File: src/rtl/pkt_a_injector.sv
// Burst packet injector for a mesh node A-port: one command expands into len packets with seed+idx payloads.
// First a_vld one cycle after accept; a_rdy low holds the packet, and too many stall cycles abort the burst.
module pkt_a_injector #(
  parameter int HP      = 0,
  parameter int VP      = 0,
  parameter int DATA_W  = 64,
  parameter int TIMEOUT = 1023
) (
  input  logic              clk,
  input  logic              rst_n,
  input  logic              pg_en,
  input  logic [5:0]        pg_node,
  input  logic              cmd_vld,
  output logic              cmd_rdy,
  input  logic [5:0]        cmd_tgt,
  input  logic              cmd_qos,
  input  logic [1:0]        cmd_type,
  input  logic [7:0]        cmd_len,
  input  logic [DATA_W-1:0] cmd_seed,
  output logic              a_vld,
  input  logic              a_rdy,
  output logic              a_qos,
  output logic [1:0]        a_type,
  output logic [5:0]        a_src,
  output logic [5:0]        a_tgt,
  output logic [DATA_W-1:0] a_data,
  output logic              busy,
  output logic              done,
  output logic              err,
  output logic [1:0]        err_code,
  output logic [15:0]       sent_cnt
);

  typedef enum logic [1:0] {ST_IDLE, ST_SEND, ST_DONE} state_t;

  localparam logic [5:0]  SRC_ID     = {3'(VP), 3'(HP)};
  localparam logic [15:0] STALL_LAST = 16'(TIMEOUT - 1);

  state_t              state_q, state_d;
  logic [5:0]          tgt_q, tgt_d;
  logic                qos_q, qos_d;
  logic [1:0]          type_q, type_d;
  logic [7:0]          len_q, len_d;
  logic [7:0]          idx_q, idx_d;
  logic [DATA_W-1:0]   data_q, data_d;
  logic [15:0]         stall_q, stall_d;
  logic [15:0]         sent_q, sent_d;
  logic                err_q, err_d;
  logic [1:0]          err_code_q, err_code_d;
  logic                xfer;

  assign xfer = (state_q == ST_SEND) && a_rdy;

  always_comb begin
    state_d    = state_q;
    tgt_d      = tgt_q;
    qos_d      = qos_q;
    type_d     = type_q;
    len_d      = len_q;
    idx_d      = idx_q;
    data_d     = data_q;
    stall_d    = stall_q;
    sent_d     = sent_q;
    err_d      = 1'b0;
    err_code_d = err_code_q;

    case (state_q)
      ST_IDLE: begin
        if (cmd_vld) begin
          // Faulty destination outranks the self-target check.
          if (pg_en && (cmd_tgt == pg_node)) begin
            err_d      = 1'b1;
            err_code_d = 2'b01;
          end else if (cmd_tgt == SRC_ID) begin
            err_d      = 1'b1;
            err_code_d = 2'b10;
          end else if (cmd_len == 8'd0) begin
            state_d = ST_DONE;
          end else begin
            state_d = ST_SEND;
            tgt_d   = cmd_tgt;
            qos_d   = cmd_qos;
            type_d  = cmd_type;
            len_d   = cmd_len;
            data_d  = cmd_seed;
            idx_d   = 8'd0;
            stall_d = 16'd0;
          end
        end
      end
      ST_SEND: begin
        if (xfer) begin
          stall_d = 16'd0;
          idx_d   = idx_q + 8'd1;
          data_d  = data_q + DATA_W'(1);
          if (sent_q != 16'hFFFF) sent_d = sent_q + 16'd1;
          if (idx_q == len_q - 8'd1) state_d = ST_DONE;
        end else if (pg_en && (pg_node == tgt_q)) begin
          // A transfer in the same cycle wins; the abort is re-evaluated next cycle.
          state_d    = ST_IDLE;
          stall_d    = 16'd0;
          err_d      = 1'b1;
          err_code_d = 2'b01;
        end else if (stall_q == STALL_LAST) begin
          state_d    = ST_IDLE;
          stall_d    = 16'd0;
          err_d      = 1'b1;
          err_code_d = 2'b11;
        end else begin
          stall_d = stall_q + 16'd1;
        end
      end
      ST_DONE: state_d = ST_IDLE;
      default: state_d = ST_IDLE;
    endcase
  end

  always_ff @(posedge clk) begin
    if (!rst_n) begin
      state_q    <= ST_IDLE;
      tgt_q      <= '0;
      qos_q      <= 1'b0;
      type_q     <= '0;
      len_q      <= '0;
      idx_q      <= '0;
      data_q     <= '0;
      stall_q    <= '0;
      sent_q     <= '0;
      err_q      <= 1'b0;
      err_code_q <= '0;
    end else begin
      state_q    <= state_d;
      tgt_q      <= tgt_d;
      qos_q      <= qos_d;
      type_q     <= type_d;
      len_q      <= len_d;
      idx_q      <= idx_d;
      data_q     <= data_d;
      stall_q    <= stall_d;
      sent_q     <= sent_d;
      err_q      <= err_d;
      err_code_q <= err_code_d;
    end
  end

  assign cmd_rdy  = (state_q == ST_IDLE);
  assign busy     = (state_q != ST_IDLE);
  assign done     = (state_q == ST_DONE);
  assign a_vld    = (state_q == ST_SEND);
  assign a_qos    = qos_q;
  assign a_type   = type_q;
  assign a_src    = SRC_ID;
  assign a_tgt    = tgt_q;
  assign a_data   = data_q;
  assign err      = err_q;
  assign err_code = err_code_q;
  assign sent_cnt = sent_q;

endmodule
File: config.mk
export PLATFORM = ihp-sg13g2
export DESIGN_NAME = pkt_a_injector
export DESIGN_NICKNAME = d
export VERILOG_FILES = /design/src/rtl/pkt_a_injector.sv
export SDC_FILE = /design/constraint.sdc
export NUM_CORES = 1
export LEC_CHECK = 0
export BUFFER_PORTS_ARGS = -buffer_cell sg13g2_buf_2
export CAP_MARGIN = 20
export CORE_MARGIN = 18
export CORE_UTILIZATION = 30
export CTS_CLUSTER_DIAMETER = 30
export DETAILED_ROUTE_END_ITERATION = 10
export PLACE_DENSITY_LB_ADDON = 0.1
export SLEW_MARGIN = 20
export SYNTH_ARGS = -nofsm -noshare
export SYNTH_HDL_FRONTEND = slang
export SYNTH_SLANG_ARGS = --single-unit
export TNS_END_PERCENT = 50
File: constraint.sdc
create_clock -name clk -period 1.65 [get_ports clk]
set_input_delay 0.2475 -clock clk [delete_from_list [all_inputs] [get_ports clk]]
set_output_delay 0.2475 -clock clk [all_outputs]
set_load 0.1 [all_outputs]
---- Word level (Yosys, flattened, before mapping) ----
Cells that the tools add are included.
word-level totals
  output and inout port bits .............. 102
  input bits .............................. 92
  bits in registers ....................... 126
  word-level logic and storage cells ...... 93
cells by class
  equality and inequality tests ........... 17
  multiplexer cells ....................... 43
  reductions and logical operators ........ 14
  $add $sub $neg .......................... 5
  bitwise gates (word level) .............. 3
operators with widths
  operator                                               count
  two-way mux 64 bit                                     5
  case mux 64 bit (2 select lines)                       1
  two-way mux 16 bit                                     7
  adder 64 x 1 -> 64 bit, second input constant          1
  two-way mux 8 bit                                      5
  adder 16 x 1 -> 16 bit, second input constant          2
  case mux 16 bit (2 select lines)                       1
  two-way mux 2 bit                                      14
  AND reduction 5 bit                                    4
  equality test 16 x 10 -> 1 bit, second input constant  1
  != test 16 bit, second input constant                  1
  case mux 8 bit (2 select lines)                        1
  equality test 6 bit                                    2
  != test 2 bit, second input constant                   5
  adder 8 x 1 -> 8 bit, second input constant            1
  equality test 8 bit                                    1
  logical NOT 8 bit                                      1
  case mux 2 bit (2 select lines)                        2
  subtractor 8 x 1 -> 8 bit, second input constant       1
  logical NOT 6 bit                                      1
  two-way mux 1 bit                                      6
  != test 3 x 1 -> 1 bit, second input constant          2
  AND reduction 6 bit                                    1
  != test 4 x 1 -> 1 bit, second input constant          1
  10 further kinds                                       15

---- Logic depth before layout (Yosys ltp) ----
  depth after elaboration ................. 6
  mapped depth ............................ 10
  gate-level depth less buffers ........... 7

---- Worst setup path after synthesis ----
OpenSTA, ideal clock, no wires.
  kind .................................... flip-flop to flip-flop
  start ................................... register state_q[1]
  end ..................................... register data_q[42] (netlist: a_data[42])
  slack ................................... -0.391 ns
  period minus slack after synthesis ...... 2.041 ns
  data arrival time ....................... 1.909 ns
  stages on the path, launching flop included .. 11
  path buffers ............................ 4
  data required time ...................... 1.518 ns
  cell sequence ........................... dfrbpq_1 > buf_2 > or2_1 > buf_1 > inv_1 > nand2_1 > o21ai_1 > buf_2 > buf_1 > a21oi_1 > nor3_1
RTL lines
  item                                                                  line  source
  from (decl)                                                           39    state_t state_q, state_d;
  from (signal assigned)                                                132   state_q <= state_d;
  logical NOT 2 bit (*)                                                 -
  named net cmd_rdy                                                     14    output logic cmd_rdy,
  != test 2 bit (no line) / nonzero test 2 bit (equally long branches)  -
  AND reduction 6 bit (no line)                                         -
  to (signal assigned)                                                  138   data_q <= data_d;
  to (decl)                                                             45    logic [DATA_W-1:0] data_q, data_d;
Mark *: on every way through the listed nets, which the timed path passes. The rest lies on a longest branch.
A chain may end at the register's enable or synchronous reset.

---- Final worst setup path ----
  start ................................... register data_q[0] (netlist: a_data[0])
  end ..................................... register data_q[62] (netlist: a_data[62])
on the way
  longest elaborated chain between the ends .. 3
ends and longest elaborated chain
  item                              line  source
  adder 64 x 1 -> 64 bit            95    data_d = data_q + DATA_W'(1);
  two-way mux 64 bit                92    if (xfer) begin
  case mux 64 bit (2 select lines)  67    case (state_q)
Every way passes these cells. The select of a mux whose other input is x is not followed.

==> flow_summary.rst <==
.. list-table::
   :header-rows: 1

   * - Metric
     - Value
   * - Number of hold buffers added after CTS
     - 0
   * - Min-Delay Startpoint
     - cmd_seed[48]
   * - Achievable frequency
     - 648 MHz
   * - Status
     - complete, but fails checks
   * - Summed negative setup slack over all endpoints
     - 0 ns
   * - Core area
     - 0.0487 mm²
   * - Global-route wire length before repair
     - 64800 µm
   * - Antenna diode count
     - 0
   * - Maximum number of pins on one net before global-route repair
     - 17
   * - Final clock skew
     - 0.00602 ns
   * - Worst slew margin relative to its limit
     - 86.3%
   * - Boundary Pins
     - 194
   * - Number of placed instances, taps included
     - 1453
   * - Worst-path fanout max
     - 6
   * - RSZ-0062 raised after global routing
     - true
   * - Clock period minus final worst setup slack
     - 1.54 ns
   * - Vias per cell
     - 5.74
   * - IO buf count
     - 187
   * - Cell Rows
     - 58
   * - Dpl hpwl
     - 35100 µm
   * - Critical path cell sequence
     - nand3_1 -> buf_8 -> nor4_2 -> buf_8 -> and2_2 -> buf_8 -> nand4_1 -> buf_2 -> buf_1 -> o21ai_1 -> a21oi_1
   * - Synth Instances
     - 1067
   * - Worst vdd ir
     - 0.0149 V
   * - Maximum count of clock buffers along a single path
     - 3
   * - # setup viols final
     - 0
   * - Class of the worst hold path
     - input pin to flop
   * - Pre-CTS setup slack
     - 0.0101 ns
   * - Post-detailed-route count of antenna-violating nets
     - 0
   * - TritonCTS buffer count
     - 49
   * - Endpoint arrival time on the critical path
     - 1.79 ns
   * - Failing checks
     - max-fanout violations
   * - Number of max-fanout violations in the final report
     - 1
   * - Crit-path most repeated cell
     - buf_8
   * - CTS HTree Levels
     - 5
   * - Vias after detailed routing
     - 8728
   * - Die width
     - 259 µm
   * - Fraction of final layout cells with drive strength greater than 1
     - 22.3%
   * - Worst setup slack after layout
     - 0.107 ns
   * - Flop-to-flop setup slack
     - 0.11 ns
   * - Root Buffer
     - buf_8
   * - Area of combinational cells with multiple inputs
     - 0.00770 mm²
   * - Antenna violations before repair
     - 0
   * - Stage delay of the slowest cell on the critical path
     - 0.18 ns
   * - Worst-case hold path end point
     - a_data[48]$_SDFFE_PN0P_
   * - Worst flop-to-flop path startpoint
     - a_data[0]$_SDFFE_PN0P_
   * - Min-Delay Path Depth
     - 3
   * - Relative area change from synthesis to final layout
     - 35.1%
   * - Sequential cell area fraction in the yosys report
     - 41.4%
   * - Routability cong.
     - 0.513
   * - DRC violations left
     - 0
   * - Number of iterations in the first detailed-routing pass
     - 4
   * - Initial core utilization
     - 30.6%
   * - Final cycle utilization of the critical path
     - 93.5%
   * - First DRT Iteration DRCs
     - 438
   * - Warnings from Yosys
     - 1
   * - Cell area after synthesis
     - 0.0149 mm²
   * - Crit Reg-Reg Endpoint
     - a_data[62]$_SDFFE_PN0P_
   * - Sequential cell area in the final layout
     - 0.00625 mm²
   * - Routed wire length
     - 43800 µm
   * - Type of the worst setup path
     - flop to flop
   * - Design Power
     - 10.6 mW
   * - Number of tap cells inserted
     - 0
   * - Hold Fails Final Rpt
     - 0
   * - Source-to-sink clock delay at the later pin of the worst-skew pair
     - 0.37 ns
   * - Routed length per instance
     - 28.8 µm
   * - Most frequent cells in the layout
     - buf_2, buf_1, tiehi
   * - Tightest Pin Transition
     - 0.343 ns
   * - Setup crit end kind
     - flop
   * - Sum of overflow across all layers after global routing
     - 0
   * - Total GRT Usage
     - 8.48%
   * - Via count of the first global-routing pass
     - 8996
   * - Launching element type of the critical path
     - flop
   * - Clock tree from TritonCTS
     - done
   * - Required time worst endpoint
     - 1.90 ns
   * - Fillcell total
     - 3205
   * - Highest-delay cell along the critical path
     - dfrbpq_2
   * - Max-capacitance violation count
     - 0
   * - Share of the core filled with cells in the final layout
     - 41.3%
   * - Height of the chip
     - 259 µm
   * - Nets
     - 1606
   * - Mapped Avg Cell Area
     - 14.0 µm²
   * - Cell count of the worst reg-to-reg path
     - 11
   * - Number of standard cells in the final layout excluding fillers
     - 1521
   * - Pwr Density
     - 525 mW/mm²
   * - Number of pins exceeding their max-slew limit in the final report
     - 0
   * - Die outline area
     - 0.0671 mm²
   * - Clock transition time at the flip-flop clock pins of the worst setup and hold paths
     - 0.03 ns
   * - Yosys cell types
     - 33
   * - Leakage power of the design
     - 1870 nW
   * - Clock sink total
     - 126
   * - Most common library cell in the layout ignoring fill and taps
     - buf_2
   * - Total of flip-flops plus latches after synthesis
     - 126
==> layer usage <==
metal,track usage (%),up-vias,wire length [µm]
Metal3,14.0,149,19800
Metal1,-,4608,-
Metal5,0,-,0
Metal4,0,0,668
Metal2,20.6,3971,23400
==> Yosys cell counts (all sizes together) <==
| library cell | number | area (µm²) |
|---|---|---|
| nand3 | 36 | 327 |
| nor4 | 24 | 294 |
| nand2b | 14 | 127 |
| nor3 | 44 | 414 |
| tiehi | 1 | 7.26 |
| dfrbpq | 126 | 6170 |
| o21ai | 106 | 962 |
| nor2b | 10 | 90.7 |
| or4 | 1 | 14.5 |
| or2 | 13 | 118 |
| tielo | 1 | 7.26 |
| xor2 | 18 | 261 |
| a22oi | 12 | 130 |
| a221oi | 27 | 392 |
| nand4 | 44 | 479 |
| mux2 | 9 | 163 |
| nor2 | 75 | 544 |
| a21o | 14 | 178 |
| and3 | 13 | 165 |
| and4 | 14 | 203 |
| inv | 46 | 252 |
| buf | 107 | 855 |
| or3 | 8 | 102 |
| and2 | 40 | 363 |
| xnor2 | 17 | 247 |
| nand3b | 6 | 76.2 |
| nand2 | 120 | 871 |
| a21oi | 121 | 1100 |
==> how the worst max path moves through the flow <==
stage | depth (start not counted) | to | startpoint
after floorplan | 7 | a_data[61]$_SDFFE_PN0P_ | a_data[43]$_SDFFE_PN0P_
after global placement | 9 | a_data[53]$_SDFFE_PN0P_ | a_data[4]$_SDFFE_PN0P_
after detailed placement | 9 | a_data[26]$_SDFFE_PN0P_ | cmd_tgt[3]
after CTS | 5 | a_vld | state_q[1]$_SDFFE_PN0P_
after global routing | 11 | a_data[62]$_SDFFE_PN0P_ | a_data[0]$_SDFFE_PN0P_
final | 11 | a_data[62]$_SDFFE_PN0P_ | a_data[0]$_SDFFE_PN0P_
==> state kept, by name, indices dropped and copies added, names as in the netlist <==
name      count
a_data       64
a_qos         1
a_tgt         6
a_type        2
err           1
err_code      2
idx_q         8
len_q         8
sent_cnt     16
stall_q      16
state_q       2
==> critical path: cells and delay by family (launching register included) <==
| kind | cells | cell delay, ns |
|---|---|---|
| flops | 1 | 0.18 |
| simple gates | 4 | 0.56 |
| compound gates | 2 | 0.16 |
| buf+inv | 5 | 0.52 |
==> per-stage QoR <==
stage                     hold slack, ns  cell area, µm²
final                             0.0539           20100
after global routing              0.0202           20100
after CTS                         0.0280           19900
after detailed placement           0.300           18300
after global placement             0.291           18300
after floorplan                    0.280           15900
==> report_power, final <==
| group | internal, mW | total [mW] | switching [mW] |
|---|---|---|---|
| clock | 2.92 | 4.19 | 1.26 |
| sequential | 4.41 | 4.54 | 0.127 |
| combinational | 0.524 | 1.86 | 1.33 |
==> cells by family (layout without fill, tap and decap cells) <==
| logic type | count (synthesis) | count (layout) | synth area share [%] |
|---|---|---|---|
| AOI/OAI and AO/OA | 280 | 280 | 18.5 |
| other | 2 | 132 | 0.0973 |
| DFF | 126 | 126 | 41.4 |
| muxes | 9 | 9 | 1.10 |
| and+or+nand+nor | 462 | 462 | 28.1 |
| buffers and inverters | 153 | 477 | 7.42 |
| xor gates and xnor gates | 35 | 35 | 3.41 |
==> final cells by class <==
| cell class | count | area share [%] |
|---|---|---|
| Multi-Input combinational cell | 786 | 38.2 |
| Timing Repair Buffer | 373 | 17.0 |
| Sequential cell | 126 | 31.0 |
| Tie cell | 132 | 4.76 |
| Inverter | 46 | 1.28 |
| Clock buffer | 56 | 7.72 |
| Clock inverter | 2 | 0.0540 |
==> repair_timing <==
| action | CTS | global route |
|---|---|---|
| cloned | 0 | 0 |
| pin swaps | 0 | 11 |
| resized for setup | 1 | 24 |
| endpoints found under the setup margin | 1 | 36 |
| setup buffers | 0 | 10 |
(Power assumes the default switching activity.)
